## src/rtl/nes_pad_responder.sv

```systemverilog
// NES-style serial pad responder: synchronizes the console latch/clock pins,
// snapshots {buttons, dirinput} while latched and shifts it out bit by bit.
module nes_pad_responder #(
    parameter int unsigned SYNC_STAGES = 2,
    parameter logic        DATA_FILL   = 1'b0,
    parameter logic        INVERT_OUT  = 1'b1
) (
    input  logic       clock,
    input  logic       reset_n,
    input  logic [3:0] dirinput,
    input  logic [3:0] buttons,
    input  logic       pad_latch,
    input  logic       pad_clk,
    output logic       pad_data,
    output logic       poll_strobe,
    output logic [3:0] bit_index
);

    typedef enum logic [1:0] {
        S_IDLE,
        S_LOAD,
        S_SHIFT,
        S_DONE
    } state_t;

    logic [SYNC_STAGES-1:0] latch_sync_q;
    logic [SYNC_STAGES-1:0] clk_sync_q;
    logic                   latch_prev_q;
    logic                   clk_prev_q;
    logic                   clk_rise_q;

    state_t     state_q, state_d;
    logic [7:0] snap_q, snap_d;
    logic [3:0] idx_q, idx_d;
    logic       pad_q, pad_d;
    logic       poll_q, poll_d;

    logic       latch_s;
    logic       clk_s;
    logic       latch_fall;
    logic       clk_rise;
    logic [7:0] live_snap;

    assign latch_s    = latch_sync_q[SYNC_STAGES-1];
    assign clk_s      = clk_sync_q[SYNC_STAGES-1];
    assign latch_fall = latch_prev_q & ~latch_s;
    assign clk_rise   = clk_s & ~clk_prev_q;

    // Bit 0 is button A, bit 7 is right: the order the console clocks them out.
    assign live_snap = {dirinput[0], dirinput[1], dirinput[2], dirinput[3],
                        buttons[0],  buttons[1],  buttons[2],  buttons[3]};

    always_ff @(posedge clock or negedge reset_n) begin
        if (!reset_n) begin
            latch_sync_q <= '0;
            clk_sync_q   <= '0;
            latch_prev_q <= 1'b0;
            clk_prev_q   <= 1'b0;
            clk_rise_q   <= 1'b0;
        end else begin
            latch_sync_q <= {latch_sync_q[SYNC_STAGES-2:0], pad_latch};
            clk_sync_q   <= {clk_sync_q[SYNC_STAGES-2:0], pad_clk};
            latch_prev_q <= latch_s;
            clk_prev_q   <= clk_s;
            clk_rise_q   <= clk_rise;
        end
    end

    always_comb begin
        state_d = state_q;
        snap_d  = snap_q;
        idx_d   = idx_q;
        poll_d  = 1'b0;
        case (state_q)
            S_IDLE: begin
                if (latch_s) begin
                    state_d = S_LOAD;
                    snap_d  = live_snap;
                    idx_d   = '0;
                end
            end
            S_LOAD: begin
                if (latch_fall) begin
                    state_d = S_SHIFT;
                    poll_d  = 1'b1;
                end else begin
                    snap_d = live_snap;
                    idx_d  = '0;
                end
            end
            S_SHIFT: begin
                // Latch level outranks a same-cycle clock edge.
                if (latch_s) begin
                    state_d = S_LOAD;
                    snap_d  = live_snap;
                    idx_d   = '0;
                end else if (clk_rise_q) begin
                    if (idx_q >= 4'd7) begin
                        idx_d   = 4'd8;
                        state_d = S_DONE;
                    end else begin
                        idx_d = idx_q + 4'd1;
                    end
                end
            end
            S_DONE: begin
                if (latch_s) begin
                    state_d = S_LOAD;
                    snap_d  = live_snap;
                    idx_d   = '0;
                end
            end
            default: begin
                state_d = S_IDLE;
                idx_d   = '0;
            end
        endcase

        if (idx_d[3]) begin
            pad_d = DATA_FILL;
        end else begin
            pad_d = snap_d[idx_d[2:0]] ^ INVERT_OUT;
        end
    end

    always_ff @(posedge clock or negedge reset_n) begin
        if (!reset_n) begin
            state_q <= S_IDLE;
            snap_q  <= '0;
            idx_q   <= '0;
            pad_q   <= INVERT_OUT;
            poll_q  <= 1'b0;
        end else begin
            state_q <= state_d;
            snap_q  <= snap_d;
            idx_q   <= idx_d;
            pad_q   <= pad_d;
            poll_q  <= poll_d;
        end
    end

    assign pad_data    = pad_q;
    assign poll_strobe = poll_q;
    assign bit_index   = idx_q;

endmodule

```

## config.mk

```make
export PLATFORM = ihp-sg13g2
export DESIGN_NAME = nes_pad_responder
export DESIGN_NICKNAME = d
export VERILOG_FILES = /design/src/rtl/nes_pad_responder.sv
export SDC_FILE = /design/constraint.sdc
export NUM_CORES = 1
export LEC_CHECK = 0
export ABC_CLOCK_PERIOD_IN_PS = 1400
export BUFFER_PORTS_ARGS = -buffer_cell sg13g2_buf_1
export CAP_MARGIN = 20
export CORE_MARGIN = 20
export CORE_UTILIZATION = 30
export CTS_CLUSTER_DIAMETER = 120
export DETAILED_ROUTE_END_ITERATION = 12
export HOLD_SLACK_MARGIN = 0.05
export PLACE_DENSITY = 0.47
export SLEW_MARGIN = 0
export SYNTH_ARGS = -nofsm -noshare
export SYNTH_HDL_FRONTEND = slang
export SYNTH_SLANG_ARGS = --single-unit
```

## constraint.sdc

```tcl
create_clock -name clock -period 1.4 [get_ports clock]
set_input_delay 0.28 -clock clock [delete_from_list [all_inputs] [get_ports clock]]
set_output_delay 0.28 -clock clock [all_outputs]
set_load 0.01 [all_outputs]
```

# --- After elaboration in Yosys (flattened, before gate mapping) ---
# Cells that the tools add are included.
classes:
  n_addsub: 1
  magnitude_cmp: 2
  eq_ne: 7
  muxes: 20
  bitwise: 5
  n_reduce_logical: 4
ops:
  columns: ["cell", "count"]
  rows:
  - ["4-bit 2-to-1 mux", 5]
  - ["8-bit 2-to-1 mux", 2]
  - ["8-bit case mux with 2 select lines", 1]
  - ["4-bit case mux with 3 select lines", 1]
  - ["2-bit 2-to-1 mux", 5]
  - ["3-bit != test, second input constant", 2]
  - ["2-bit case mux with 3 select lines", 1]
  - ["4-bit by 1-bit adder with 4-bit output, second input constant", 1]
  - ["2-bit equality test, second input constant", 2]
  - ["4-bit by 3-bit greater-or-equal comparator with 1-bit output, second input constant", 1]
  - ["3-bit by 4-bit less-than comparator with 1-bit output, second input constant", 1]
  - ["1-bit 2-to-1 mux", 4]
  - ["4-bit AND reduction", 1]
  - ["1-bit binary-select mux with 3-bit select", 1]
  - ["1-bit inverter", 3]
  - ["3-bit OR reduction", 1]
  - ["1-bit AND", 2]
  - ["2-bit by 1-bit equality test with 1-bit output, second input constant", 1]
  - ["2-bit zero test", 1]
  - ["2-bit by 1-bit != test with 1-bit output, second input constant", 1]
  - ["2-bit != test, second input constant", 1]
  - ["2-bit OR reduction", 1]
totals:
  reg_bits: 23
  inputBits: 12
  out_inout_bits: 6
  elab_cells: 49

# --- Longest topological paths before layout ---
# Gate-level depths: netlist of run 1.
logic_depth:
  ltp_word: 9
  mapped_depth: 8
  depth_no_buf: 7

# --- Least setup slack after synthesis of run 1 ---
# Ideal clock, no wire load.
synth_path:
  kind: "register to register"
  start: "reg state_q[1]"
  end: "reg pad_q (netlist: pad_data)"
  arrival_time_ns: 1.090
  path_slack_ns: 0.191
  stages_incl_launch_ff: 9
  period_less_slack_ns: 1.209
  path_cell_list: "dfrbpq_1 nand2b_2 nor2_2 nor3_2 a21o_1 buf_4 mux2_1 mux4_1 or2_1"
synth_via:
  elab_chain_cells: 7
  elab_cells_between_ends: 12
  cone_classes: "eq/ne (3); mux (5); bitwise (1); reduce/logical (3)"
synth_lines:
  columns: ["item", "line", "source"]
  rows:
  - ["from (decl)", "32", "state_t state_q, state_d;"]
  - ["from (signal assigned)", "134", "state_q <= state_d;"]
  - ["2-bit equality test / 2-bit zero test (equally long branches)", "74", "case (state_q)"]
  - ["2-bit OR reduction (no line)", null, null]
  - ["4-bit case mux with 3 select lines (*)", "74", null]
  - ["net idx_d[1]", "34", "logic [3:0] idx_q, idx_d;"]
  - ["1-bit binary-select mux with 3-bit select (*)", "122", "pad_d = snap_d[idx_d[2:0]] ^ INVERT_OUT;"]
  - ["1-bit 2-to-1 mux (implied by the code) (*)", "122", null]
  - ["1-bit inverter (no line) (*)", null, null]
  - ["1-bit 2-to-1 mux (*)", "119", "if (idx_d[3]) begin"]
  - ["to (signal assigned)", "137", "pad_q <= pad_d;"]
  - ["to (decl)", "35", "logic pad_q, pad_d;"]
# The timed path passes the listed nets; every way through them passes the cells marked *. The select of a mux whose other input is x is not followed.
# A chain may end at the register's enable or synchronous reset.

# --- Worst setup path in the final report of run 1 ---
layout_path:
  start: "reg state_q[1]"
  end: "reg pad_q (netlist: pad_data)"
layout_via:
  elab_chain_cells: 7
  elab_cells_between_ends: 12
  cone_classes: "eq/ne (3); mux (5); bitwise (1); reduce/logical (3)"
layout_lines:
  columns: ["item", "line", "source"]
  rows:
  - ["2-bit equality test / 2-bit zero test (equally long branches)", "74", null]
  - ["3-bit OR reduction (no line)", null, null]
  - ["8-bit case mux with 2 select lines (*)", "74", null]
  - ["net snap_d[3]", "33", "logic [7:0] snap_q, snap_d;"]
  - ["1-bit binary-select mux with 3-bit select (*)", "122", null]
  - ["1-bit 2-to-1 mux (implied by the code) (*)", "122", null]
  - ["1-bit inverter (no line) (*)", null, null]
  - ["1-bit 2-to-1 mux (*)", "119", null]
# Marks and branches as above.

==> impl_metrics.py, run 1 <==
metrics = {
    "clocking": {
        "cts_tree": "built",
        "clk_pin_slew_worst_paths_ns": 0.04,
        "clock_latency_ns": 0.19,
        "cts_root_buf": "buf_4",
        "cts-htree-levels": 2,
        "post-cts-setup-buffers": 0,
        "clock-sinks": 23,
        "cts_hold_buf": 0,
        "ctsLongestPathBuffers": 2,
        "cts_inserted_buffers": 5,
    },
    "timing": {
        "relSlewSlack_pct": 91.29,
        "slew_viol_final": 0,
        "tns_ns": 0,
        "fin_crit_sh_pct": 91.06,
        "period_minus_slack_ns": 1.275,
        "whs_ns": 0.1685,
        "drv_fanout": 0,
        "max_freq_ghz": 0.7844,
        "setup_viol": 0,
        "max_slew.worst_pin.slew_ns": 0.2183,
        "rsz0062_at_grt": "false",
        "final-hold-violation-count": 0,
        "final.setup_skew_ns": 0.003105,
    },
    "logic_synthesis": {
        "ys_seq_area_share_pct": 63.37,
        "avgSynthCellArea_um2": 23.09,
        "syn-num-nets": 89,
        "synthTopCellsByArea": "dfrbpq_1 63%, mux2_1 12%, o21ai_1 3.1%, mux4_1 2.1%, a21oi_1 2.0%",
        "synth.cell_area_mm2": 0.001778,
        "synth_commonest_cells": "23 x dfrbpq_1, 12 x mux2_1, 6 x o21ai_1",
        "synth.distinct_cells": 22,
        "ys_ff_latch": 23,
        "synthCells": 77,
        "ys_warn_count": 1,
        "synth_most_common_cell": "dfrbpq_1",
        "yosys.area.top_type": "dfrbpq_1",
        "synthFlopType": "dfrbpq_1",
        "synth.top_cell.area_share_pct": 63.37,
    },
    "power_and_ir_drop": {
        "pwr-share-comb_pct": 6.4,
        "p_clk_share_pct": 20.7,
        "power_density_mw_per_mm2": 639.9,
        "total_leakage_power_nw": 226.9,
        "switching_share_pct": 13.99,
        "seqPwrFrac_pct": 72.9,
        "peakVddDrop_uv": 2706,
        "p_switching_w": 0.0001795,
        "internal_power_w": 0.001103,
    },
    "global_route": {
        "antenna_found_initial": 0,
        "grt_pass1_vias": 685,
        "grt_start_max_net_pins": 9,
        "grt_pass1_wl_mm": 4.276,
        "grt_overflow": 0,
        "grt_usage_pct": 2.936,
    },
    "floorplan": {
        "core_mm2": 0.005516,
        "start_util_pct": 32.24,
        "dieHeight_um": 117.0,
        "rows": 19,
        "tap_cells": 0,
        "io_pins": 18,
        "die_area_mm2": 0.01369,
        "die_w_um": 117.0,
    },
    "outcome": {
        "outcome": "complete, no violations",
    },
    "worst_setup_path": {
        "worstSetupPathType": "reg -> reg",
        "cp.required_ns": 1.48,
        "arrival_ns": 1.35,
        "cp-start-kind": "flop",
        "r2r_start": "state_q[1]",
        "crit_buf_inv": 1,
        "startpoint": "state_q[1]",
        "crit_chain": "nand2b_2 -> nor2_2 -> nor2_2 -> buf_1 -> mux2_1 -> mux2_1 -> mux4_1 -> or2_1",
        "crit_family": "multiplexers",
        "cp_max_fo": 5,
        "cp_slowest_stage_delay_ns": 0.22,
        "slowest_stage": "dfrbpq_1",
        "end_kind": "flop",
    },
    "final_layout": {
        "multi_input_comb_area_um2": 611.5,
        "ff_latch_area_mm2": 0.001127,
        "area_growth_pct": 12.75,
        "drive_gt1_share_pct": 12.50,
        "fin_nets": 117,
        "nFillCells": 356,
        "n_antenna_cell": 0,
        "stdcell_count": 104,
    },
    "drt": {
        "drc_errors": 0,
        "dr.pass1.iters": 4,
        "routed_wl_mm": 2.579,
        "wl_per_cell_um": 24.80,
        "vias_per_cell": 5.721,
        "vias": 595,
        "first_iter_violations": 10,
        "ant_nets": 0,
    },
    "place": {
        "routabilityCongestion": 0.4885,
        "hpwl_mm": 2.038,
        "io_buffers": 17,
        "placed_cells": 98,
    },
    "worst_hold_path": {
        "worst_hold_startpoint": "pad_clk",
        "hold_path.class": "in -> reg",
    },
    "job": {
        "cap_viol_max_count": 0,
    },
}
-- cells by family (layout without fill, tap and decap cells) --
family	Yosys count	after routing	share of synthesized area, %
multiplexers	13	13	14.39
flip-flops	23	23	63.37
AND/OR/NAND/NOR	22	22	12.76
AO/OA/AOI/OAI	13	13	7.141
buffers and inverters	6	33	2.347
-- power by group through the flow --
stage | sequential [W] | combinational (W) | clock (W)
floorplan | 0.000943 | 0.0000542 | 0
global placement | 0.000946 | 0.0000823 | 0
detailed placement | 0.000946 | 0.0000837 | 0
CTS | 0.000936 | 0.0000839 | 0.000278
global route | 0.000938 | 0.0000910 | 0.000299
finish | 0.000936 | 0.0000819 | 0.000265
-- sequential cells by signal, summed over array words and instances (netlist names) --
register / count
bit_index: 4
clk_prev_q: 1
clk_rise_q: 1
clk_sync_q: 2
latch_prev_q: 1
latch_sync_q: 2
pad_data: 1
poll_strobe: 1
snap_q: 8
state_q: 2
-- final timing paths --
check | endpoint | slack [ns] | depth (start not counted)
max in group asynchronous | snap_q[7] | 0.72 | 2
min in group asynchronous | snap_q[6] | 0.39 | 1
hold / removal | clk_sync_q[0] | 0.17 | 1
setup / recovery | pad_data | 0.13 | 8
setup reg to reg | pad_data | 0.13 | 8
hold reg to reg | latch_sync_q[1] | 0.20 | 0
-- repair_timing --
action,in CTS,in global routing
setup endpoints to repair,0,1
hold endpoints to repair,0,0
resized for setup,0,2
-- routing by layer --
layer | global-route usage (%) | wire length (um)
Metal4 | 0 | 0
Metal2 | 6.437 | 1271
Metal3 | 5.408 | 1307
Metal5 | 0 | 0
-- layout make-up --
class | count | share of cell area, %
Clock buffer | 5 | 3.620
Clock inverter | 1 | 0.2715
Inverter | 5 | 1.357
Multi-Input combinational cell | 48 | 30.50
Sequential cell | 23 | 56.20
Timing Repair Buffer | 22 | 8.054
-- metrics by stage --
step | utilization [%] | area (um^2) | setup slack (ns) | power (W)
after floorplan | - | 1778 | 0.1914 | 0.0009970
after global placement | 34.87 | 1923 | 0.08498 | 0.001028
after detailed placement | 34.87 | 1923 | 0.07884 | 0.001030
after CTS | 36.28 | 2001 | 0.06337 | 0.001298
after global routing | 36.35 | 2005 | 0.02559 | 0.001329
final | 36.35 | 2005 | 0.1252 | 0.001283
-- placed cells by master, fill, tap and decap left out, types with 2 or more instances in the layout --
master    instances
nand2b_2          2
or2_1             3
mux2_1           12
buf_1            21
o21ai_1           6
nor2b_1           4
dfrbpq_1         23
nor2_2            2
a21oi_1           4
nor2_1            3
buf_4             5
inv_1             6
No activity file was read; power rests on OpenSTA's default activity.
==> inputs of run 2 (changes only) <==
--- a/config.mk
+++ b/config.mk
@@ -5,10 +5,10 @@
 export SDC_FILE = /design/constraint.sdc
 export NUM_CORES = 1
 export LEC_CHECK = 0
-export ABC_CLOCK_PERIOD_IN_PS = 1400
+export ABC_CLOCK_PERIOD_IN_PS = 1200
 export BUFFER_PORTS_ARGS = -buffer_cell sg13g2_buf_1
 export CAP_MARGIN = 20
-export CORE_MARGIN = 20
+export CORE_MARGIN = 22
 export CORE_UTILIZATION = 30
 export CTS_CLUSTER_DIAMETER = 120
 export DETAILED_ROUTE_END_ITERATION = 12
==> constraint.sdc (replaced) <==
create_clock -name clock -period 1.2 [get_ports clock]
set_input_delay 0.24 -clock clock [delete_from_list [all_inputs] [get_ports clock]]
set_output_delay 0.24 -clock clock [all_outputs]
set_load 0.01 [all_outputs]
==> run 2 against run 1 <==
Against the previous run: the run now ends with setup timing unresolved; global-route usage rose by 0.28 points; register-to-register slack got worse by 0.15 ns; non-clock buffer count rose by 22; core utilization rose by 1.7 points; via count rose by 17%; critical path depth did not move; largest cell class unchanged.
==> impl_metrics.py, run 2 (synthesized netlist as in run 1, its figures left out) <==
metrics = {
    "worst_setup_path": {
        "r2r_start": "state_q[1]",
        "worstSetupPathType": "reg -> reg",
        "cp-start-kind": "flop",
        "cp.required_ns": 1.28,
        "regToRegSetupSlack_ns": -0.02,
        "arrival_ns": 1.30,
        "reg2reg_to": "pad_data",
        "end_kind": "flop",
        "cp_max_fo": 5,
        "ff2ff_path_depth": 8,
        "startpoint": "state_q[1]",
        "endpoint": "pad_data",
    },
    "global_route": {
        "grt_overflow": 0,
        "antenna_found_initial": 0,
        "grt_pass1_wl_mm": 4.852,
        "grt_usage_pct": 3.219,
        "grt_pass1_vias": 790,
        "grt_start_max_net_pins": 9,
    },
    "clocking": {
        "cts_tree": "built",
        "clk_pin_slew_worst_paths_ns": 0.05,
        "cts_hold_buf": 0,
        "clock_latency_ns": 0.19,
        "cts-htree-levels": 2,
        "cts_root_buf": "buf_4",
        "clock-sinks": 23,
        "ctsLongestPathBuffers": 2,
        "cts_inserted_buffers": 5,
    },
    "floorplan": {
        "start_util_pct": 30.63,
        "die_w_um": 121.0,
        "rows": 20,
        "io_pins": 18,
        "core_mm2": 0.005806,
        "die_area_mm2": 0.01464,
        "dieHeight_um": 121.0,
        "tap_cells": 0,
    },
    "final_layout": {
        "area_growth_pct": 24.39,
        "final_common_cell": "buf_1",
        "drive_gt1_share_pct": 11.72,
        "regMostFlops": "snap_q",
        "finalInstanceArea_mm2": 0.002212,
        "n_antenna_cell": 0,
        "largest_reg_flops": 8,
        "fin_nets": 139,
        "final_cell_mix": "44 x buf_1, 22 x dfrbpq_1, 12 x mux2_1",
        "nFillCells": 380,
        "stdcell_count": 128,
    },
    "drt": {
        "wl_per_cell_um": 23.25,
        "dr.pass1.iters": 4,
        "ant_nets": 0,
        "routed_wl_mm": 2.976,
        "first_iter_violations": 32,
        "vias_per_cell": 5.430,
        "drc_errors": 0,
        "vias": 695,
    },
    "timing": {
        "setup_viol": 1,
        "whs_ns": 0.1228,
        "final-hold-violation-count": 0,
        "final.setup_skew_ns": 0.005279,
        "setup_ws_ns": -0.02037,
        "max_slew.worst_pin.slew_ns": 0.2304,
        "period_minus_slack_ns": 1.220,
        "slew_viol_final": 0,
        "rsz0062_at_grt": "true",
        "drv_fanout": 0,
        "max_freq_ghz": 0.8194,
        "fin_crit_sh_pct": 101.7,
        "relSlewSlack_pct": 90.81,
    },
    "worst_hold_path": {
        "whs_path_depth": 1,
        "hold_path.class": "in -> reg",
    },
    "place": {
        "io_buffers": 17,
        "place_area_mm2": 0.002023,
        "hpwl_mm": 2.230,
        "routabilityCongestion": 0.4829,
        "placed_cells": 111,
    },
    "outcome": {
        "outcome": "finished with violations",
        "violations": "setup timing",
    },
    "power_and_ir_drop": {
        "power_density_mw_per_mm2": 707.3,
        "total_leakage_power_nw": 232.4,
        "peakVddDrop_uv": 3926,
    },
    "job": {
        "cap_viol_max_count": 0,
    },
}
==> run 2: cell types whose count changed in the layout (fill, tap and decap cells not counted), sizes merged <==
cell / delta
buf: +24
==> run 2: repair_timing <==
| action | CTS | global route |
|---|---|---|
| gates resized for setup | 3 | 1 |
| cloned | 0 | 0 |
| setup buffers | 6 | 3 |
| pin swaps | 1 | 1 |
| setup endpoints to repair | 1 | 1 |
==> run 2: critical path: stages (launching register included) <==
cell,delay (ns)
dfrbpq_2,0.19
nand2b_2,0.09
nor2_2,0.04
nor2_2,0.10
buf_8,0.11
mux2_1,0.17
mux2_1,0.12
mux4_1,0.19
or2_1,0.10
==> run 2: how the worst min path moves through the flow <==
stage	from	endpoint
after floorplan	clk_sync_q[0]	clk_sync_q[1]
after global placement	latch_sync_q[0]	latch_sync_q[1]
after detailed placement	latch_sync_q[0]	latch_sync_q[1]
after CTS	pad_clk	clk_sync_q[0]
after global routing	pad_latch	latch_sync_q[0]
final	pad_clk	clk_sync_q[0]
==> run 2: per-layer routing <==
| layer | GRT usage (%) | vias up | wire length [um] |
|---|---|---|---|
| Metal1 | - | 386 | - |
| Metal2 | 8.409 | 305 | 1683 |
| Metal3 | 4.929 | 4 | 1274 |
| Metal4 | 0 | 0 | 19 |
| Metal5 | 0 | - | 0 |
==> run 2: layout make-up <==
cell class / count / area [um^2] / area share, %
flip-flops and latches: 23 / 1129 / 51.03
clock buffers: 7 / 87.09 / 3.938
repair buffers: 44 / 352.0 / 15.91
clock inverters: 1 / 5.443 / 0.2461
multi-input cells: 48 / 611.5 / 27.65
inverters: 5 / 27.22 / 1.231
==> run 2: stage by stage <==
| stage | setup TNS [ns] | setup slack [ns] | total power (W) | util, % |
|---|---|---|---|---|
| finish | -0.02037 | -0.02037 | 0.001564 | 38.09 |
| global route | -0.08637 | -0.08637 | 0.001619 | 38.09 |
| CTS | -0.02188 | -0.02188 | 0.001574 | 37.69 |
| detailed placement | -0.02830 | -0.02830 | 0.001212 | 34.84 |
| global placement | -0.02473 | -0.02473 | 0.001211 | 34.84 |
| floorplan | 0 | 0.005160 | 0.001164 | - |
==> run 2: power breakdown <==
part | internal [W] | switching, W | total (W)
Combinational | 0.0000760 | 0.0000535 | 0.000130
Clock | 0.000175 | 0.000171 | 0.000346
Sequential | 0.00108 | 0.0000120 | 0.00109
Total | 0.00133 | 0.000237 | 0.00156
==> inputs of run 3 (changes only) <==
--- a/config.mk
+++ b/config.mk
@@ -8,6 +8,7 @@
 export ABC_CLOCK_PERIOD_IN_PS = 1200
 export BUFFER_PORTS_ARGS = -buffer_cell sg13g2_buf_1
 export CAP_MARGIN = 20
+export CORE_ASPECT_RATIO = 1.25
 export CORE_MARGIN = 22
 export CORE_UTILIZATION = 30
 export CTS_CLUSTER_DIAMETER = 120
==> run 3 against run 2 <==
Against the previous run: the run still ends with setup timing unresolved; total power is 0.90% lower; maximum frequency up 0.70%; via count down 4.7%; final cell count is 5.5% lower; sequential share of layout area is 1.2 points higher; sequential cell count did not move; routed wire length decreased by 8.8%; clock power down 1%; worst hold slack improved by 0.0050 ns; sequential power is essentially flat; die area is 0.29% higher; first-iteration DRC count fell by 66%.
==> impl_metrics.py, run 3 (synthesized netlist as in run 1, its figures left out) <==
metrics = {
    "timing": {
        "drv_fanout": 0,
        "period_minus_slack_ns": 1.212,
        "setup_ws_ns": -0.01186,
        "fin_crit_sh_pct": 101.0,
        "rsz0062_at_grt": "true",
        "setup_viol": 1,
        "max_slew.worst_pin.slew_ns": 0.2174,
        "whs_ns": 0.1278,
        "max_freq_ghz": 0.8252,
        "relSlewSlack_pct": 91.33,
        "slew_viol_final": 0,
        "final-hold-violation-count": 0,
        "final.setup_skew_ns": 0.007156,
    },
    "drt": {
        "metal4_length_um": 0,
        "drc_errors": 0,
        "wl_per_cell_um": 22.42,
        "metal2_length_mm": 1.539,
        "metal3WireLength_mm": 1.173,
        "first_iter_violations": 11,
        "top_layer_used": "Metal3",
        "vias_per_cell": 5.471,
        "routed_wl_mm": 2.713,
        "ant_nets": 0,
        "vias": 662,
        "dr.pass1.iters": 4,
    },
    "final_layout": {
        "area_growth_pct": 21.53,
        "regMostFlops": "snap_q",
        "ff_latch_area_mm2": 0.001129,
        "utilization_pct": 37.86,
        "largest_reg_flops": 8,
        "final_cell_mix": "37 x buf_1, 22 x dfrbpq_1, 12 x mux2_1",
        "multi_input_comb_area_um2": 611.5,
        "drive_gt1_share_pct": 12.40,
        "finalInstanceArea_mm2": 0.002161,
        "nFillCells": 362,
        "n_antenna_cell": 0,
        "final_common_cell": "buf_1",
        "fin_nets": 132,
    },
    "outcome": {
        "violations": "setup timing",
        "outcome": "finished with violations",
    },
    "clocking": {
        "clk_pin_slew_worst_paths_ns": 0.04,
        "cts_root_buf": "buf_4",
        "clock-sinks": 23,
        "clock_latency_ns": 0.19,
        "cts_hold_buf": 0,
        "ctsLongestPathBuffers": 2,
        "cts_tree": "built",
        "cts-htree-levels": 2,
        "cts_inserted_buffers": 5,
    },
    "place": {
        "place_area_mm2": 0.002059,
        "routabilityCongestion": 0.4700,
        "io_buffers": 17,
        "hpwl_mm": 2.184,
    },
    "floorplan": {
        "io_pins": 18,
        "start_util_pct": 31.15,
        "dieHeight_um": 130.1,
        "core_mm2": 0.005708,
        "die_area_mm2": 0.01468,
        "die_w_um": 112.9,
        "tap_cells": 0,
        "rows": 22,
    },
    "job": {
        "cap_viol_max_count": 0,
    },
    "worst_setup_path": {
        "cp.required_ns": 1.27,
        "cp_max_fo": 5,
        "cp-start-kind": "flop",
        "worstSetupPathType": "reg -> reg",
        "arrival_ns": 1.29,
        "end_kind": "flop",
    },
    "global_route": {
        "antenna_found_initial": 0,
        "grt_usage_pct": 3.035,
        "grt_pass1_wl_mm": 4.687,
        "grt_start_max_net_pins": 9,
        "grt_pass1_vias": 756,
        "grt_overflow": 0,
    },
    "power_and_ir_drop": {
        "power_density_mw_per_mm2": 717.4,
        "total_leakage_power_nw": 232.8,
        "peakVddDrop_uv": 3618,
    },
    "worst_hold_path": {
        "hold_path.class": "in -> reg",
    },
}
run 3: repair_timing:
action,in CTS,in global routing
setup buffers,1,0
setup endpoints to repair,1,1
resized for setup,1,0
pin swaps,1,0
endpoints found under the hold margin,0,0
run 3: final cells by class:
class	instances	area share [%]
sequential	23	52.23
multi-input combinational	48	28.30
timing repair buffer	37	13.94
clock buffer	7	4.030
inverter	5	1.259
clock inverter	1	0.2519
run 3: worst max-delay path: stages, from the launching register on:
cell and delay, ns:
dfrbpq_2 0.19, nand2b_2 0.09, nor2_2 0.04, nor2_2 0.10, buf_8 0.11, mux2_1 0.16, mux2_1 0.12, mux4_1 0.19
or2_1 0.10
run 3: path summary, 6_finish.rpt:
kind	startpoint	depth (start not counted)	slack, ns	endpoint
min in group asynchronous	reset_n	1	0.26	clk_sync_q[0]
max in group asynchronous	reset_n	2	0.66	pad_data
max	state_q[1]	8	-0.01	pad_data
max reg2reg	state_q[1]	8	-0.01	pad_data
min reg2reg	latch_sync_q[0]	0	0.19	latch_sync_q[1]
min	pad_clk	1	0.13	clk_sync_q[0]
run 3: report_power, final:
part	total (W)	internal [W]	switching [W]
clock	0.000342	0.000175	0.000167
sequential	0.00109	0.00108	0.0000124
combinational	0.000120	0.0000708	0.0000488
run 3: layer usage:
| metal | up-vias | GRT usage (%) |
|---|---|---|
| Metal1 | 373 | - |
| Metal2 | 289 | 7.987 |
| Metal3 | 0 | 4.532 |
| Metal4 | 0 | 0 |
| Metal5 | - | 0 |
run 3: stage by stage:
step | TNS, ns | power [W] | cells | setup WS (ns)
5_1_grt | -0.09074 | 0.001622 | 121 | -0.09074
4_1_cts | -0.02954 | 0.001572 | 121 | -0.02954
2_1_floorplan | 0 | 0.001164 | 77 | 0.005160
3_5_place_dp | -0.01419 | 0.001222 | 112 | -0.01419
3_3_place_gp | -0.02281 | 0.001221 | 112 | -0.02281
6_report | -0.01186 | 0.001550 | 121 | -0.01186
